The PDK used here is ASAP7 with modified .lib files: the timing, capacitance and power values were changed, while the .lef, .gds and wire RC files are unchanged. All results below are for the modified .lib, and differ from what the original PDK gives.

==> config.mk <==
export PLATFORM = asap7
export DESIGN_NAME = bitwise_logic_seq
export DESIGN_NICKNAME = d
export VERILOG_FILES = /design/src/rtl/bitwise_logic_pkg.sv /design/src/rtl/logic_slice.sv /design/src/rtl/bitwise_logic_seq.sv
export SDC_FILE = /design/constraint.sdc
export NUM_CORES = 1
export LEC_CHECK = 0
export BC_NLDM_LIB_FILES = /design/modified/asap7sc7p5t_AO_RVT_FF_nldm_211120.lib /design/modified/asap7sc7p5t_INVBUF_RVT_FF_nldm_220122.lib /design/modified/asap7sc7p5t_OA_RVT_FF_nldm_211120.lib /design/modified/asap7sc7p5t_SIMPLE_RVT_FF_nldm_211120.lib /design/modified/asap7sc7p5t_SEQ_RVT_FF_nldm_220123.lib
export BUFFER_PORTS_ARGS = -buffer_cell BUFx2_ASAP7_75t_R
export CAP_MARGIN = 25
export CORE_ASPECT_RATIO = 0.7
export CORE_MARGIN = 1
export CORE_UTILIZATION = 62
export CORNER = BC
export CTS_CLUSTER_DIAMETER = 5
export DETAILED_ROUTE_END_ITERATION = 16
export HOLD_SLACK_MARGIN = 6.0
export PLACE_DENSITY_LB_ADDON = 0.05
export SYNTH_ARGS = -nofsm -noshare
export SYNTH_HDL_FRONTEND = slang
export SYNTH_HIERARCHICAL = 1
export SYNTH_MINIMUM_KEEP_SIZE = 0
export SYNTH_SLANG_ARGS = --single-unit
==> constraint.sdc <==
# times in ps, capacitances in fF
create_clock -name clock -period 610 [get_ports clock]
set_input_delay 91.5 -clock clock [delete_from_list [all_inputs] [get_ports clock]]
set_output_delay 91.5 -clock clock [all_outputs]
set_load 5 [all_outputs]
==> src/rtl/bitwise_logic_pkg.sv <==
// Shared encodings for the sliced bitwise logic unit: operation codes and FSM states.
package bitwise_logic_pkg;

    localparam logic [1:0] OP_AND  = 2'b00;
    localparam logic [1:0] OP_OR   = 2'b01;
    localparam logic [1:0] OP_XOR  = 2'b10;
    localparam logic [1:0] OP_ANDN = 2'b11;

    typedef enum logic [1:0] {
        IDLE = 2'd0,
        BUSY = 2'd1,
        DONE = 2'd2
    } state_e;

endpackage

==> src/rtl/logic_slice.sv <==
// Combinational SLICE-bit gate array shared across all slices of an operation,
// with per-slice all-zero / all-one detection.
module logic_slice
    import bitwise_logic_pkg::*;
#(
    parameter int SLICE = 8
) (
    input  logic [1:0]       op,
    input  logic [SLICE-1:0] a_sl,
    input  logic [SLICE-1:0] b_sl,
    output logic [SLICE-1:0] r_sl,
    output logic             is_zero,
    output logic             is_ones
);

    // Select the bitwise function and classify the resulting slice.
    always_comb begin
        r_sl = {SLICE{1'b0}};
        case (op)
            OP_AND:  r_sl = a_sl & b_sl;
            OP_OR:   r_sl = a_sl | b_sl;
            OP_XOR:  r_sl = a_sl ^ b_sl;
            OP_ANDN: r_sl = a_sl & ~b_sl;
            default: r_sl = a_sl & b_sl;
        endcase
        is_zero = (r_sl == {SLICE{1'b0}});
        is_ones = (r_sl == {SLICE{1'b1}});
    end

endmodule

==> src/rtl/bitwise_logic_seq.sv <==
// Multi-cycle bitwise logic unit: captures operands, evaluates one SLICE per cycle
// through a shared logic_slice, then presents result and zero/ones flags via valid/ready.
module bitwise_logic_seq
    import bitwise_logic_pkg::*;
#(
    parameter int WIDTH = 32,
    parameter int SLICE = 8
) (
    input  logic             clock,
    input  logic             reset_n,
    input  logic             in_valid,
    output logic             in_ready,
    input  logic [1:0]       op,
    input  logic [WIDTH-1:0] operandA,
    input  logic [WIDTH-1:0] operandB,
    output logic             out_valid,
    input  logic             out_ready,
    output logic [WIDTH-1:0] result,
    output logic             isZero,
    output logic             isOnes
);

    localparam int NSLICE = WIDTH / SLICE;
    localparam int CW     = (NSLICE > 1) ? $clog2(NSLICE) : 1;
    localparam logic [CW-1:0] LAST_SLICE = CW'(NSLICE - 1);

    if ((WIDTH % SLICE) != 0) begin : g_bad_slice
        $error("bitwise_logic_seq: SLICE must divide WIDTH");
    end

    state_e           state_q, state_d;
    logic [CW-1:0]    cnt_q, cnt_d;
    logic [1:0]       op_q, op_d;
    logic [WIDTH-1:0] a_q, a_d;
    logic [WIDTH-1:0] b_q, b_d;
    logic [WIDTH-1:0] result_q, result_d;
    logic             zacc_q, zacc_d;
    logic             oacc_q, oacc_d;
    logic             iszero_q, iszero_d;
    logic             isones_q, isones_d;

    logic [SLICE-1:0] a_sl_s, b_sl_s, r_sl_s;
    logic             sl_zero_s, sl_ones_s;

    assign a_sl_s = a_q[cnt_q*SLICE +: SLICE];
    assign b_sl_s = b_q[cnt_q*SLICE +: SLICE];

    logic_slice #(.SLICE(SLICE)) u_slice (
        .op      (op_q),
        .a_sl    (a_sl_s),
        .b_sl    (b_sl_s),
        .r_sl    (r_sl_s),
        .is_zero (sl_zero_s),
        .is_ones (sl_ones_s)
    );

    assign in_ready  = (state_q == IDLE);
    assign out_valid = (state_q == DONE);
    assign result    = result_q;
    assign isZero    = iszero_q;
    assign isOnes    = isones_q;

    // Next-state logic: capture in IDLE, one slice per BUSY cycle, hold in DONE.
    always_comb begin
        state_d  = state_q;
        cnt_d    = cnt_q;
        op_d     = op_q;
        a_d      = a_q;
        b_d      = b_q;
        result_d = result_q;
        zacc_d   = zacc_q;
        oacc_d   = oacc_q;
        iszero_d = iszero_q;
        isones_d = isones_q;
        case (state_q)
            IDLE: begin
                if (in_valid) begin
                    op_d    = op;
                    a_d     = operandA;
                    b_d     = operandB;
                    cnt_d   = {CW{1'b0}};
                    zacc_d  = 1'b1;
                    oacc_d  = 1'b1;
                    state_d = BUSY;
                end else begin
                    state_d = IDLE;
                end
            end
            BUSY: begin
                result_d[cnt_q*SLICE +: SLICE] = r_sl_s;
                zacc_d = zacc_q & sl_zero_s;
                oacc_d = oacc_q & sl_ones_s;
                if (cnt_q == LAST_SLICE) begin
                    // Flags must include the slice being written this cycle.
                    iszero_d = zacc_q & sl_zero_s;
                    isones_d = oacc_q & sl_ones_s;
                    state_d  = DONE;
                end else begin
                    cnt_d = cnt_q + CW'(1);
                end
            end
            DONE: begin
                if (out_ready) begin
                    state_d = IDLE;
                end else begin
                    state_d = DONE;
                end
            end
            default: begin
                state_d = IDLE;
            end
        endcase
    end

    // State and datapath registers with synchronous active-low reset.
    always_ff @(posedge clock) begin
        if (!reset_n) begin
            state_q  <= IDLE;
            cnt_q    <= {CW{1'b0}};
            op_q     <= 2'b00;
            a_q      <= {WIDTH{1'b0}};
            b_q      <= {WIDTH{1'b0}};
            result_q <= {WIDTH{1'b0}};
            zacc_q   <= 1'b0;
            oacc_q   <= 1'b0;
            iszero_q <= 1'b0;
            isones_q <= 1'b0;
        end else begin
            state_q  <= state_d;
            cnt_q    <= cnt_d;
            op_q     <= op_d;
            a_q      <= a_d;
            b_q      <= b_d;
            result_q <= result_d;
            zacc_q   <= zacc_d;
            oacc_q   <= oacc_d;
            iszero_q <= iszero_d;
            isones_q <= isones_d;
        end
    end

endmodule

==> asap7_excerpts/config.mk <==
# Excerpt of asap7/config.mk
# A value set with ?= is a default, which the design's own settings replace.
export DONT_USE_CELLS          = *x1p*_ASAP7* *xp*_ASAP7*
export DONT_USE_CELLS          += SDF* ICG*
export PLACE_DENSITY ?= 0.60
export MIN_ROUTING_LAYER       ?= M2
export MIN_CLK_ROUTING_LAYER   ?= M4
export MAX_ROUTING_LAYER       ?= M7
==> asap7_excerpts/tech.lef <==
# Excerpt of asap7/lef/asap7_tech_1x_201209.lef
LAYER M2
  TYPE ROUTING ;
  DIRECTION HORIZONTAL ;
  WIDTH 0.018 ;
  PITCH 0.045 0.036 ;
END M2
LAYER M3
  TYPE ROUTING ;
  DIRECTION VERTICAL ;
  PITCH 0.036 ;
  WIDTH 0.018 ;
END M3
LAYER M4
  TYPE ROUTING ;
  DIRECTION HORIZONTAL ;
  PITCH 0.048 ;
  WIDTH 0.024 ;
END M4
LAYER M5
  TYPE ROUTING ;
  DIRECTION VERTICAL ;
  PITCH 0.048 ;
  WIDTH 0.024 ;
END M5
LAYER M6
  TYPE ROUTING ;
  DIRECTION HORIZONTAL ;
  PITCH 0.064 ;
  WIDTH 0.032 ;
END M6
LAYER M7
  TYPE ROUTING ;
  DIRECTION VERTICAL ;
  PITCH 0.064 ;
  WIDTH 0.032 ;
  TYPE ROUTING ;
  DIRECTION VERTICAL ;
END M7
# Excerpt of asap7/lef/asap7sc7p5t_28_R_1x_220121a.lef
SITE asap7sc7p5t
  CLASS CORE ;
  SIZE 0.054 BY 0.270 ;
END asap7sc7p5t
==> asap7_excerpts/setRC.tcl <==
# Excerpt of asap7/setRC.tcl
# kohm/um and fF/um, for estimates until the routed wires are extracted.
set_layer_rc -layer M2 -resistance 4.62311E-02 -capacitance 1.84542E-01
set_layer_rc -layer M3 -resistance 3.63251E-02 -capacitance 1.53955E-01
set_layer_rc -layer M4 -resistance 2.03083E-02 -capacitance 1.89434E-01
set_layer_rc -layer M5 -resistance 1.93005E-02 -capacitance 1.71593E-01
set_layer_rc -layer M6 -resistance 1.18619E-02 -capacitance 1.76146E-01
set_layer_rc -layer M7 -resistance 1.25311E-02 -capacitance 1.47030E-01
set_wire_rc -signal -resistance 3.23151E-02 -capacitance 1.73323E-01
set_wire_rc -clock -resistance 5.13971E-02 -capacitance 1.44549E-01
==> asap7_excerpts/modified/cells.lib <==
/* modified .lib: these are not the original PDK's values */
/* Excerpt of the modified library that the flow read. It holds, for a selection of cell families,
   the type with the most instances after synthesis (run 1). Some cells of the worst setup path
   after layout (run 1) are included. Delay tables are given for some arcs of that path, cut to the
   rows and columns near its slews and loads. Of an arc's conditions, only those that set its delay
   on the path are kept. The other tables are samples, cut to their first index points. All files
   have the units and conditions of the first. Other cells, attributes and tables are omitted. */
/* /design/modified/asap7sc7p5t_AO_RVT_FF_nldm_211120.lib (modified) */
library (asap7sc7p5t_AO_RVT_FF_nldm_211120) {
  delay_model : table_lookup;
  capacitive_load_unit (1,ff);
  leakage_power_unit : "1pW";
  time_unit : "1ps";
  voltage_unit : "1V";
  nom_voltage : 0.77;
  lu_table_template (delay_template_7x7_x1) {
    variable_1 : input_net_transition;
    variable_2 : total_output_net_capacitance;
  }
  cell (AO21x1_ASAP7_75t_R) {
    area : 0.08748;
    leakage_power () {
      value : 50.0292;
    }
    pin (Y) {
      direction : output;
      function : "(A1 * A2) + (B)";
    }
    pin (A1) {
      direction : input;
      capacitance : 0.477406;
    }
    pin (A2) {
      direction : input;
      capacitance : 0.488313;
    }
    pin (B) {
      direction : input;
      capacitance : 0.488537;
    }
  }
  cell (AO32x1_ASAP7_75t_R) {
    area : 0.11664;
    pin (Y) {
      direction : output;
      function : "(A1 * A2 * A3) + (B1 * B2)";
      timing () {
        related_pin : "B1";
        timing_sense : positive_unate;
        timing_type : combinational;
        when : "(A1 * A2 * !A3 * B2)";
        cell_fall (delay_template_7x7_x1) {
          index_1 ("5, 10");
          index_2 ("0.72, 1.44");
          values ( \
            "14.9147, 16.6931", \
            "15.8671, 17.6646" \
          );
        }
      }
    }
    pin (A1) {
      direction : input;
      capacitance : 0.428068;
    }
    pin (A2) {
      direction : input;
      capacitance : 0.361697;
    }
    pin (A3) {
      direction : input;
      capacitance : 0.398435;
    }
    pin (B1) {
      direction : input;
      capacitance : 0.37415;
    }
    pin (B2) {
      direction : input;
      capacitance : 0.341179;
    }
  }
}
/* /design/modified/asap7sc7p5t_INVBUF_RVT_FF_nldm_220122.lib (modified) */
library (asap7sc7p5t_INVBUF_RVT_FF_nldm_211120) {
  lu_table_template (delay_template_7x7_x1) {
    variable_1 : input_net_transition;
    variable_2 : total_output_net_capacitance;
  }
  power_lut_template (power_template_7x7_x1) {
    variable_1 : input_transition_time;
    variable_2 : total_output_net_capacitance;
  }
  cell (BUFx2_ASAP7_75t_R) {
    area : 0.0729;
    leakage_power () {
      value : 107.853;
    }
    pin (Y) {
      direction : output;
      function : "A";
      timing () {
        related_pin : "A";
        timing_sense : positive_unate;
        timing_type : combinational;
        cell_rise (delay_template_7x7_x1) {
          index_1 ("5, 10, 20");
          index_2 ("1.44, 2.88");
          values ( \
            "10.0097, 11.8137", \
            "11.2125, 13.0119", \
            "13.344, 15.1322" \
          );
        }
      }
      internal_power () {
        related_pin : "A";
        rise_power (power_template_7x7_x1) {
          index_1 ("5, 10, 20");
          index_2 ("1.44, 2.88, 5.76");
          values ( \
            "0.25685, 0.268571, 0.281012", \
            "0.249162, 0.259368, 0.271212", \
            "0.242634, 0.249765, 0.256109" \
          );
        }
      }
    }
    pin (A) {
      direction : input;
      capacitance : 0.502027;
    }
  }
  cell (INVx1_ASAP7_75t_R) {
    area : 0.04374;
    leakage_power () {
      value : 26.7453;
    }
    pin (Y) {
      direction : output;
      function : "!A";
      timing () {
        related_pin : "A";
        timing_sense : negative_unate;
        timing_type : combinational;
        cell_fall (delay_template_7x7_x1) {
          index_1 ("160, 320");
          index_2 ("11.52, 23.04");
          values ( \
            "51.3844, 77.4417", \
            "67.0093, 101.469" \
          );
        }
      }
    }
    pin (A) {
      direction : input;
      capacitance : 0.69739;
    }
  }
}
/* /design/modified/asap7sc7p5t_OA_RVT_FF_nldm_211120.lib (modified) */
library (asap7sc7p5t_OA_RVT_FF_nldm_211120) {
  lu_table_template (delay_template_7x7_x1) {
    variable_1 : input_net_transition;
    variable_2 : total_output_net_capacitance;
  }
  power_lut_template (power_template_7x7_x1) {
    variable_1 : input_transition_time;
    variable_2 : total_output_net_capacitance;
  }
  cell (OA211x2_ASAP7_75t_R) {
    area : 0.11664;
    leakage_power () {
      value : 75.8103;
    }
    pin (Y) {
      direction : output;
      function : "(A1 * B * C) + (A2 * B * C)";
      internal_power () {
        related_pin : "C";
        when : "(!A1 * A2 * B)";
        rise_power (power_template_7x7_x1) {
          index_1 ("5, 10, 20");
          index_2 ("1.44, 2.88");
          values ( \
            "0.350713, 0.359881", \
            "0.347461, 0.356319", \
            "0.343424, 0.350907" \
          );
        }
      }
    }
    pin (A1) {
      direction : input;
      capacitance : 0.465403;
    }
    pin (A2) {
      direction : input;
      capacitance : 0.49056;
    }
    pin (B) {
      direction : input;
      capacitance : 0.375835;
    }
    pin (C) {
      direction : input;
      capacitance : 0.384644;
    }
  }
  cell (OA21x2_ASAP7_75t_R) {
    area : 0.10206;
    pin (Y) {
      direction : output;
      function : "(A1 * B) + (A2 * B)";
      timing () {
        related_pin : "A2";
        timing_sense : positive_unate;
        timing_type : combinational;
        cell_fall (delay_template_7x7_x1) {
          index_1 ("5, 10, 20, 40, 80");
          index_2 ("1.44, 2.88");
          values ( \
            "18.411, 21.1196", \
            "19.9338, 22.5869", \
            "23.2037, 25.8696", \
            "28.3163, 31.0933", \
            "35.6967, 38.6115" \
          );
        }
      }
    }
    pin (A1) {
      direction : input;
      capacitance : 0.531787;
    }
    pin (A2) {
      direction : input;
      capacitance : 0.557701;
    }
    pin (B) {
      direction : input;
      capacitance : 0.547236;
    }
  }
}
/* /design/modified/asap7sc7p5t_SIMPLE_RVT_FF_nldm_211120.lib (modified) */
library (asap7sc7p5t_SIMPLE_RVT_FF_nldm_250407) {
  lu_table_template (delay_template_7x7) {
    variable_1 : input_net_transition;
    variable_2 : total_output_net_capacitance;
  }
  cell (AND2x2_ASAP7_75t_R) {
    area : 0.08748;
    cell_leakage_power : 97.7868;
    leakage_power () {
      value : 97.7868;
    }
    pin (Y) {
      direction : output;
      function : "(A * B)";
      timing () {
        related_pin : "B";
        timing_sense : positive_unate;
        timing_type : combinational;
        cell_fall (delay_template_7x7) {
          index_1 ("5, 10");
          index_2 ("1.44, 2.88, 5.76");
          values ( \
            "11.7007, 13.585, 16.7941", \
            "13.0801, 14.9645, 18.1766" \
          );
        }
      }
    }
    pin (A) {
      direction : input;
      capacitance : 0.429801;
    }
    pin (B) {
      direction : input;
      capacitance : 0.438528;
    }
  }
  cell (AND5x1_ASAP7_75t_R) {
    area : 0.11664;
    pin (Y) {
      direction : output;
      function : "(A * B * C * D * E)";
      timing () {
        related_pin : "D";
        timing_sense : positive_unate;
        timing_type : combinational;
        cell_fall (delay_template_7x7) {
          index_1 ("5, 10, 20");
          index_2 ("5.76, 11.52");
          values ( \
            "23.7074, 34.9943", \
            "25.133, 36.4269", \
            "27.957, 39.2421" \
          );
        }
      }
    }
    pin (A) {
      direction : input;
      capacitance : 0.429994;
    }
    pin (B) {
      direction : input;
      capacitance : 0.39599;
    }
    pin (C) {
      direction : input;
      capacitance : 0.394916;
    }
    pin (D) {
      direction : input;
      capacitance : 0.394671;
    }
    pin (E) {
      direction : input;
      capacitance : 0.425908;
    }
  }
  cell (MAJx2_ASAP7_75t_R) {
    area : 0.13122;
    cell_leakage_power : 96.6396;
    leakage_power () {
      value : 96.6396;
    }
    pin (Y) {
      direction : output;
      function : "(A * B) + (A * C) + (B * C)";
      timing () {
        related_pin : "A";
        timing_sense : positive_unate;
        timing_type : combinational;
        cell_rise (delay_template_7x7) {
          index_1 ("5, 10, 20");
          index_2 ("1.44, 2.88, 5.76");
          values ( \
            "13.0617, 15.0825, 18.5396", \
            "14.1969, 16.2146, 19.6633", \
            "16.4426, 18.4543, 21.8948" \
          );
        }
      }
    }
    pin (A) {
      direction : input;
      capacitance : 0.554475;
    }
    pin (B) {
      direction : input;
      capacitance : 1.05059;
    }
    pin (C) {
      direction : input;
      capacitance : 0.90473;
    }
  }
  cell (NAND2x1_ASAP7_75t_R) {
    area : 0.08748;
    cell_leakage_power : 82.5158;
    leakage_power () {
      value : 82.5158;
    }
    pin (Y) {
      direction : output;
      function : "(!A) + (!B)";
      timing () {
        related_pin : "A";
        timing_sense : negative_unate;
        timing_type : combinational;
        cell_rise (delay_template_7x7) {
          index_1 ("5, 10");
          index_2 ("0.72, 1.44, 2.88");
          values ( \
            "5.50601, 6.92761, 9.691", \
            "6.66973, 8.09982, 10.882" \
          );
        }
      }
    }
    pin (A) {
      direction : input;
      capacitance : 1.17609;
    }
    pin (B) {
      direction : input;
      capacitance : 1.1778;
    }
  }
  cell (NOR2x1_ASAP7_75t_R) {
    area : 0.08748;
    cell_leakage_power : 27.5237;
    leakage_power () {
      value : 27.5237;
    }
    pin (Y) {
      direction : output;
      function : "(!A * !B)";
      timing () {
        related_pin : "A";
        timing_sense : negative_unate;
        timing_type : combinational;
        cell_rise (delay_template_7x7) {
          index_1 ("5, 10, 20");
          index_2 ("0.72, 1.44");
          values ( \
            "7.41358, 9.47765", \
            "8.74522, 10.8752", \
            "10.4608, 13.0003" \
          );
        }
      }
    }
    pin (A) {
      direction : input;
      capacitance : 0.81708;
    }
    pin (B) {
      direction : input;
      capacitance : 0.828143;
    }
  }
  cell (OR2x2_ASAP7_75t_R) {
    area : 0.08748;
    cell_leakage_power : 116.411;
    leakage_power () {
      value : 116.411;
    }
    pin (Y) {
      direction : output;
      function : "(A) + (B)";
    }
    pin (A) {
      direction : input;
      capacitance : 0.510966;
    }
    pin (B) {
      direction : input;
      capacitance : 0.509117;
    }
  }
  cell (OR3x1_ASAP7_75t_R) {
    area : 0.08748;
    pin (Y) {
      direction : output;
      function : "(A) + (B) + (C)";
      timing () {
        related_pin : "B";
        timing_sense : positive_unate;
        timing_type : combinational;
        cell_fall (delay_template_7x7) {
          index_1 ("5, 10");
          index_2 ("0.72, 1.44");
          values ( \
            "16.3344, 18.5142", \
            "17.2336, 19.4077" \
          );
        }
      }
    }
    pin (A) {
      direction : input;
      capacitance : 0.581789;
    }
    pin (B) {
      direction : input;
      capacitance : 0.545736;
    }
    pin (C) {
      direction : input;
      capacitance : 0.575179;
    }
  }
  cell (XOR2x2_ASAP7_75t_R) {
    area : 0.16038;
    cell_leakage_power : 100.941;
    leakage_power () {
      value : 100.941;
    }
    pin (Y) {
      direction : output;
      function : "(A * !B) + (!A * B)";
      timing () {
        related_pin : "A";
        timing_sense : non_unate;
        timing_type : combinational;
        cell_rise (delay_template_7x7) {
          index_1 ("5, 10");
          index_2 ("1.44, 2.88");
          values ( \
            "16.6643, 18.5294", \
            "17.7229, 19.5909" \
          );
        }
      }
    }
    pin (A) {
      direction : input;
      capacitance : 0.975909;
    }
    pin (B) {
      direction : input;
      capacitance : 1.06011;
    }
  }
}
/* /design/modified/asap7sc7p5t_SEQ_RVT_FF_nldm_220123.lib (modified) */
library (asap7sc7p5t_SEQ_RVT_FF_nldm_220123) {
  lu_table_template (delay_template_7x7) {
    variable_1 : input_net_transition;
    variable_2 : total_output_net_capacitance;
  }
  power_lut_template (passive_power_template_7x1) {
    variable_1 : input_transition_time;
  }
  cell (DFFHQNx1_ASAP7_75t_R) {
    area : 0.2916;
    leakage_power () {
      value : 173.303;
    }
    pin (QN) {
      direction : output;
      function : "IQN";
      timing () {
        related_pin : "CLK";
        timing_sense : non_unate;
        timing_type : rising_edge;
        cell_rise (delay_template_7x7) {
          index_1 ("10, 20");
          index_2 ("11.52, 23.04, 46.08");
          values ( \
            "85.7841, 123.474, 198.23", \
            "88.9648, 126.666, 201.434" \
          );
        }
      }
    }
    pin (CLK) {
      direction : input;
      capacitance : 0.480249;
      internal_power () {
        when : "(!D * !QN)";
        fall_power (passive_power_template_7x1) {
          index_1 ("5, 10");
          values ( \
            "0.978117, 0.970222" \
          );
        }
      }
    }
    pin (D) {
      direction : input;
      capacitance : 0.571642;
    }
    ff (IQN,IQNN) {
      clocked_on : "CLK";
      next_state : "!D";
    }
  }
}
The following results are with the modified .lib, not the original.
**The excerpt's cells in the synthesized netlist (run 1)**

Instances and area:

| cell | number | area (um^2) |
|---|---|---|
| BUFx2 | 121 | 8.821 |
| DFFHQNx1 | 106 | 30.910 |
| NAND2x1 | 92 | 8.048 |
| OA211x2 | 89 | 10.381 |
| INVx1 | 68 | 2.974 |
| AO21x1 | 53 | 4.636 |
| AND2x2 | 45 | 3.937 |
| AND5x1 | 27 | 3.149 |
| OA21x2 | 24 | 2.449 |
| OR2x2 | 19 | 1.662 |
| MAJx2 | 7 | 0.919 |
| OR3x1 | 4 | 0.350 |
| XOR2x2 | 3 | 0.481 |
| AO32x1 | 3 | 0.350 |
| NOR2x1 | 3 | 0.262 |
| types not in the excerpt (16) | 64 | 7.684 |
| all cells | 728 | 87.013 |

**Worst setup path after layout (run 1), arc by arc**

Extracted parasitics: loads include the wires, and delays are computed at the effective capacitance, not at the whole load.

- Path kind: reg2reg
- Clock arrival at the launching flip-flop: 38.2 ps

Arc by arc:

| cell | timing arc | edges | wire delay to the input (ps) | slew at the input (ps) | fanout | output load (fF) | cell delay (ps) |
|---|---|---|---|---|---|---|---|
| DFFHQNx1 | CLK to QN | rise to rise | 0.0 | 18.2 | 36 | 22.49 | 120.9 |
| INVx1 | A to Y | rise to fall | 7.1 | 182.5 | 29 | 16.49 | 64.4 |
| OA211x2 | C to Y | fall to fall | 1.6 | 92.3 | 1 | 0.52 | 56.5 |
| AO21x1 | B to Y | fall to fall | 0.0 | 12.2 | 9 | 7.88 | 24.2 |
| OA21x2 | A2 to Y | fall to fall | 1.6 | 33.8 | 2 | 1.24 | 26.3 |
| AND2x2 | B to Y | fall to fall | 0.0 | 9.0 | 1 | 0.68 | 11.8 |
| OR3x1 | B to Y | fall to fall | 0.1 | 5.2 | 1 | 0.47 | 15.6 |
| AO32x1 | B1 to Y | fall to fall | 0.0 | 6.1 | 1 | 0.52 | 14.6 |
| OA211x2 | B to Y | fall to fall | 0.0 | 5.7 | 2 | 1.29 | 27.8 |
| AND5x1 | D to Y | fall to fall | 0.1 | 11.6 | 1 | 0.64 | 15.5 |
| OA21x2 | A2 to Y | fall to fall | 0.0 | 7.9 | 1 | 0.61 | 17.7 |

- Data arrival time: 444.2 ps
- Required time: 646.2 ps
- Slack: 202.0 ps

The following results are with the modified .lib, not the original.
==> results.toml, run 1 <==
[floorplan]
core_area_um2 = 137
io_pins = 106
rows = 36
die_x_um = 16.2
die-area_um2 = 192
start_util = 0.635
die-height_um = 11.9

[logic_synthesis]
synth.area.top_cells = "DFFHQNx1 (36%), OA211x2 (12%), BUFx2 (10%)"
syn_inst = 728
async_flop_share = 0
synth_top_cell_by_area = "DFFHQNx1"
synth-seq-area-share = 0.355
syn_area_per_cell_um2 = 0.120
ys_ff_latch = 106
synth.cell_area_um2 = 87.0
ys_warn_count = 33
synthFlopType = "DFFHQNx1"
synth_top_area_share = 0.355
synth_nets = 798
ys_types = 31

[critical_path]
critPathArrivalTime_ps = 444
cp-start-kind = "flop"
critPathRequiredTime_ps = 646
worst-r2r-cell-count = 10
startpoint = "cnt_q[1]$_SDFFE_PN0P_"
crit_type = "flop to flop"
worst_setup_path_end_kind = "flop"
regToRegStartpoint = "cnt_q[1]$_SDFFE_PN0P_"
cp_max_fo = 36

[sta]
drv_slew = 0
setup_violations = 0
setup_tns_ps = 0
fin_hold_ws_ps = 54.0
rsz0062_at_grt = "no"
worst_pin_slew_ps = 229
fmax_ghz = 2.45
relSlewSlack = 0.284
fin_crit_sh = 0.669
fin_crit_ps = 408
fin_skew_ps = 3.55
finalHoldViolCount = 0

[global_routing]
grt-ovfl-total = 0
grt_max_degree = 116
grt_usage = 0.107
grt_pass1_wl_um = 2650
grt_pass1_vias = 5503

[cts]
cts_root_buffer = "BUFx4"
cts_num_sinks = 106
cts_resized = 0
insertion_delay_ps = 39
numCtsBuffers = 9
cts_buffer_depth = 2
path_clk_slew_ps = 18
cts_max_level = 3
cts_tree = "built"
hold_buffers = 0
cts_setup_buffers = 0

[detailed_routing]
vias = 5933
first_iter_violations = 200
viasPerCell = 7.53
drtPass1Iterations = 4
drc = 0
wl_um = 1660
ant_nets = 0
detail_route.wl_per_cell_um = 2.10

[pwr]
ir_drop_uv = 1780
power.density_mw_per_mm2 = 7530
p_total_mw = 0.666
leakage_nw = 58.2

[final_layout]
layout-drive-gt1-share = 0.444
fin_area_um2 = 88.5
final_nets = 781
n_antenna_cell = 0
layout-area-overhead-vs-synth_pct = 1.76

[place]
gp_congestion = 0.551
dpl.hpwl_um = 1170
place_area_um2 = 86.4
io_buffers = 105

[hold_path]
hp-start = "result[5]$_SDFFE_PN0P_"
min_path_type = "flop to flop"
hold_depth = 3

[run_status]
status = "complete, no violations"

[run]
drv_cap = 0
## placed cells by master, fill, tap and decap left out
| cell | instances |
|---|---|
| DFFHQNx1 | 105 |
| BUFx2 | 105 |
| NAND2x1 | 92 |
| OA211x2 | 89 |
| INVx1 | 68 |
| AO21x1 | 53 |
| AND2x2 | 45 |
| AND5x1 | 27 |
| OA21x2 | 24 |
| OR2x2 | 19 |
| OAI21x1 | 17 |
| AND4x1 | 11 |
| BUFx4 | 9 |
| MAJx2 | 7 |
| OR4x1 | 5 |
| OR3x1 | 4 |
| AND3x1 | 4 |
| NOR2x1 | 3 |
| AO32x1 | 3 |
| INVx4 | 3 |
| XOR2x2 | 3 |
| AO22x1 | 2 |
| OA31x2 | 2 |
| INVx3 | 2 |
| BUFx6f | 2 |
| AOI211x1 | 1 |
| NAND3x2 | 1 |
| AOI21x1 | 1 |
| BUFx4f | 1 |
| INVx5 | 1 |
| CKINVDCx5p33 | 1 |
| DFFHQNx2 | 1 |
| BUFx16f | 1 |
| BUFx3 | 1 |
| AND2x4 | 1 |
| OAI22x1 | 1 |
| NOR3x1 | 1 |
## critical path: stages (launching register included)
cell and delay, ps:
DFFHQNx1 121, INVx1 64, OA211x2 56, AO21x1 24, OA21x2 26, AND2x2 12
OR3x1 16, AO32x1 15, OA211x2 28, AND5x1 16, OA21x2 18
## through the flow
step	cells	util	setup slack [ps]
floorplan	728	-	333
global route	788	0.646	186
finish	788	0.646	202
CTS	787	0.644	213
global placement	771	0.631	216
detailed placement	771	0.631	207
## report_power, final
part | switching (mW) | internal (mW)
Clock | 0.0898 | 0.0534
Sequential | 0.0135 | 0.376
Combinational | 0.0576 | 0.0764
## state kept, by name, summed over array words and instances (netlist names)
| register | cells |
|---|---|
| oacc_q | 1 |
| b_q | 32 |
| op_q | 2 |
| zacc_q | 1 |
| cnt_q | 2 |
| a_q | 32 |
| isZero | 1 |
| result | 32 |
| state_q | 2 |
| isOnes | 1 |
## logic make-up after synthesis
group	count (synthesis)	synth area share
simple gates	213	0.230
compound gates	193	0.241
flops	106	0.355
buf+inv	206	0.158
fa+ha+maj	7	0.0106
xor+xnor	3	0.00553
## per-layer routing
layer  part of all wire  global-route usage  vias to the layer above  routed length [um]
M1                    -                   -                     2370                   -
M2                 0.43               0.261                     3130                 706
M3                 0.43               0.188                      361                 707
M4                 0.11              0.0433                       72                 179
M5                0.038              0.0310                        0                  63
M6                    0                   0                        0                   0
M7                    0                   0                        -                   0
## cell type report
cell class	count	area, um^2
fillers	775	48.4
well taps	72	2.10
inverters	69	3.06
clock buffers	10	1.04
flip-flops and latches	106	30.9
multi-input cells	416	42.3
clock inverters	6	0.744
repair buffers	109	8.35
## Yosys cell counts, types with 2 or more instances
library cell,instances
AND2x2,45
AND3x1,4
AND4x1,11
AND5x1,27
AO21x1,53
AO22x1,2
AO32x1,3
BUFx2,121
BUFx3,7
BUFx6f,8
DFFHQNx1,106
INVx1,68
MAJx2,7
NAND2x1,92
NOR2x1,3
OA211x2,89
OA21x2,24
OA31x2,2
OAI21x1,17
OR2x2,19
OR3x1,4
OR4x1,5
XOR2x2,3
## path summary, 6_finish.rpt
check | slack, ps | end
worst max register to register | 202 | isOnes$_SDFFE_PN0P_
worst min register to register | 54 | result[5]$_SDFFE_PN0P_
worst min-delay path | 54 | result[5]$_SDFFE_PN0P_
worst max-delay path | 202 | isOnes$_SDFFE_PN0P_
Note: power is estimated with default switching activity, not from simulation.
==> inputs of run 2 (changes only) <==
Settings changed: CORE_UTILIZATION 62 to 52.
Clock period 610 ps to 350 ps, I/O delays scaled along.
The following results are with the modified .lib, not the original.
==> results.toml, run 2 (synthesis results as in run 1) <==
[final_layout]
layout-area-overhead-vs-synth_pct = 2.46
n_antenna_cell = 0
layout-drive-gt1-share = 0.449
final_nets = 787
fin_util = 0.550
final_cell_mix = "DFFHQNx1 (105), BUFx2 (105), NAND2x1 (92)"
fin_area_um2 = 89.2
fillCellCount = 908

[critical_path]
critPathArrivalTime_ps = 333
crit_type = "flop to flop"
cp_max_fo = 29
worst_setup_path_end_kind = "flop"
crit_chain = "INVx1, OA211x2, AO21x1, OA21x2, AND2x2, OR3x1, AO32x1, OA211x2, AND5x1, OA21x2"
critPathMaxStageDelay_ps = 52
cp-start-kind = "flop"
rrSetupSlack_ps = 55
worst-r2r-cell-count = 10
regToRegStartpoint = "cnt_q[1]$_SDFFE_PN0P_"
critPathRequiredTime_ps = 388
crit_slowest_cell = "OA211x2"
reg2reg_to = "isOnes$_SDFFE_PN0P_"

[sta]
drv_slew = 0
relSlewSlack = 0.582
finalHoldViolCount = 0
fin_ws_ps = 54.9
rsz0062_at_grt = "no"
fin_crit_sh = 0.843
setup_tns_ps = 0
fin_crit_ps = 295
fin_hold_ws_ps = 19.4
setup_violations = 0
fmax_ghz = 3.39
fin_skew_ps = 4.27
worst_pin_slew_ps = 134

[detailed_routing]
first_iter_violations = 226
drc = 0
m2_length_um = 800
viasPerCell = 7.42
ant_nets = 0
wl_um = 1740
dr_wl_m3_um = 738
dr_wl_m4_um = 146
detail_route.wl_per_cell_um = 2.17
vias = 5937
drtPass1Iterations = 3

[floorplan]
core_area_um2 = 162
start_util = 0.537
die-area_um2 = 224
die_x_um = 17.5
rows = 39
die-height_um = 12.8
io_pins = 106

[cts]
path_clk_slew_ps = 18
hold_buffers = 0
cts_buffer_depth = 2
cts_num_sinks = 106
cts_resized = 0
insertion_delay_ps = 40
cts_setup_buffers = 0
cts_tree = "built"
cts_max_level = 3
numCtsBuffers = 9
cts_root_buffer = "BUFx4"

[global_routing]
grt_max_degree = 90
grt_usage = 0.0948
grt_pass1_wl_um = 2730
grt-ovfl-total = 0
grt_pass1_vias = 5393

[place]
dpl.hpwl_um = 1250
gp_congestion = 0.573
io_buffers = 105
pre_cts_slack_ps = 55.1
place_area_um2 = 87.3

[pwr]
p_sw_mw = 0.288
ir_drop_uv = 3820
p_int_mw = 0.882
combPwrFrac = 0.199
clkPwrFrac = 0.222
leakage_nw = 59.0
power.density_mw_per_mm2 = 13100
power.share.switching = 0.246
p_seq_frac = 0.579

[run]
drv_cap = 0

[hold_path]
min_path_type = "input port to flop"
hp-start = "out_ready"
hold_depth = 3
worstHoldEndpoint = "state_q[1]$_SDFFE_PN0P_"

[run_status]
status = "complete, no violations"
run 2: metrics by stage:
step | power, mW | instances
2_1_floorplan | 0.935 | 728
3_3_place_gp | 0.930 | 784
3_5_place_dp | 0.932 | 784
4_1_cts | 1.17 | 800
5_1_grt | 1.20 | 800
6_report | 1.17 | 800
run 2: layout make-up:
type                            instances  area [um^2]  area share
Tap cell                               78         2.27      0.0255
Multi-Input combinational cell        416         42.3       0.475
Sequential cell                       106         30.9       0.347
Clock inverter                          6        0.831     0.00932
Clock buffer                           10         1.04      0.0116
Timing Repair Buffer                  115         8.70      0.0976
Inverter                               69         3.06      0.0343
run 2: power groups by stage:
stage	combinational (mW)	sequential (mW)	clock, mW
floorplan	0.239	0.696	0
global placement	0.229	0.701	0
detailed placement	0.231	0.701	0
CTS	0.232	0.679	0.263
global route	0.243	0.679	0.275
finish	0.233	0.678	0.259
run 2: per-layer routing:
metal,track usage,share of wire
M5,0.0259,0.029
M6,0,0
M2,0.248,0.46
M3,0.161,0.42
M4,0.0332,0.084
M7,0,0
run 2: worst max-delay path by stage:
stage	from	to	slack [ps]
global placement	cnt_q[1]$_SDFFE_PN0P_	isOnes$_SDFFE_PN0P_	60
floorplan	cnt_q[0]$_SDFFE_PN0P_	isOnes$_SDFFE_PN0P_	73
CTS	cnt_q[1]$_SDFFE_PN0P_	isOnes$_SDFFE_PN0P_	59
detailed placement	cnt_q[1]$_SDFFE_PN0P_	isOnes$_SDFFE_PN0P_	55
global route	cnt_q[1]$_SDFFE_PN0P_	isOnes$_SDFFE_PN0P_	45
finish	cnt_q[1]$_SDFFE_PN0P_	isOnes$_SDFFE_PN0P_	55
run 2: critical path, delay by kind of cell (launching register included):
family / cells / cell delay, ps
flip-flops: 1 / 51
AND/OR/NAND/NOR: 3 / 43
buffers and inverters: 1 / 32
AO/OA/AOI/OAI: 6 / 161
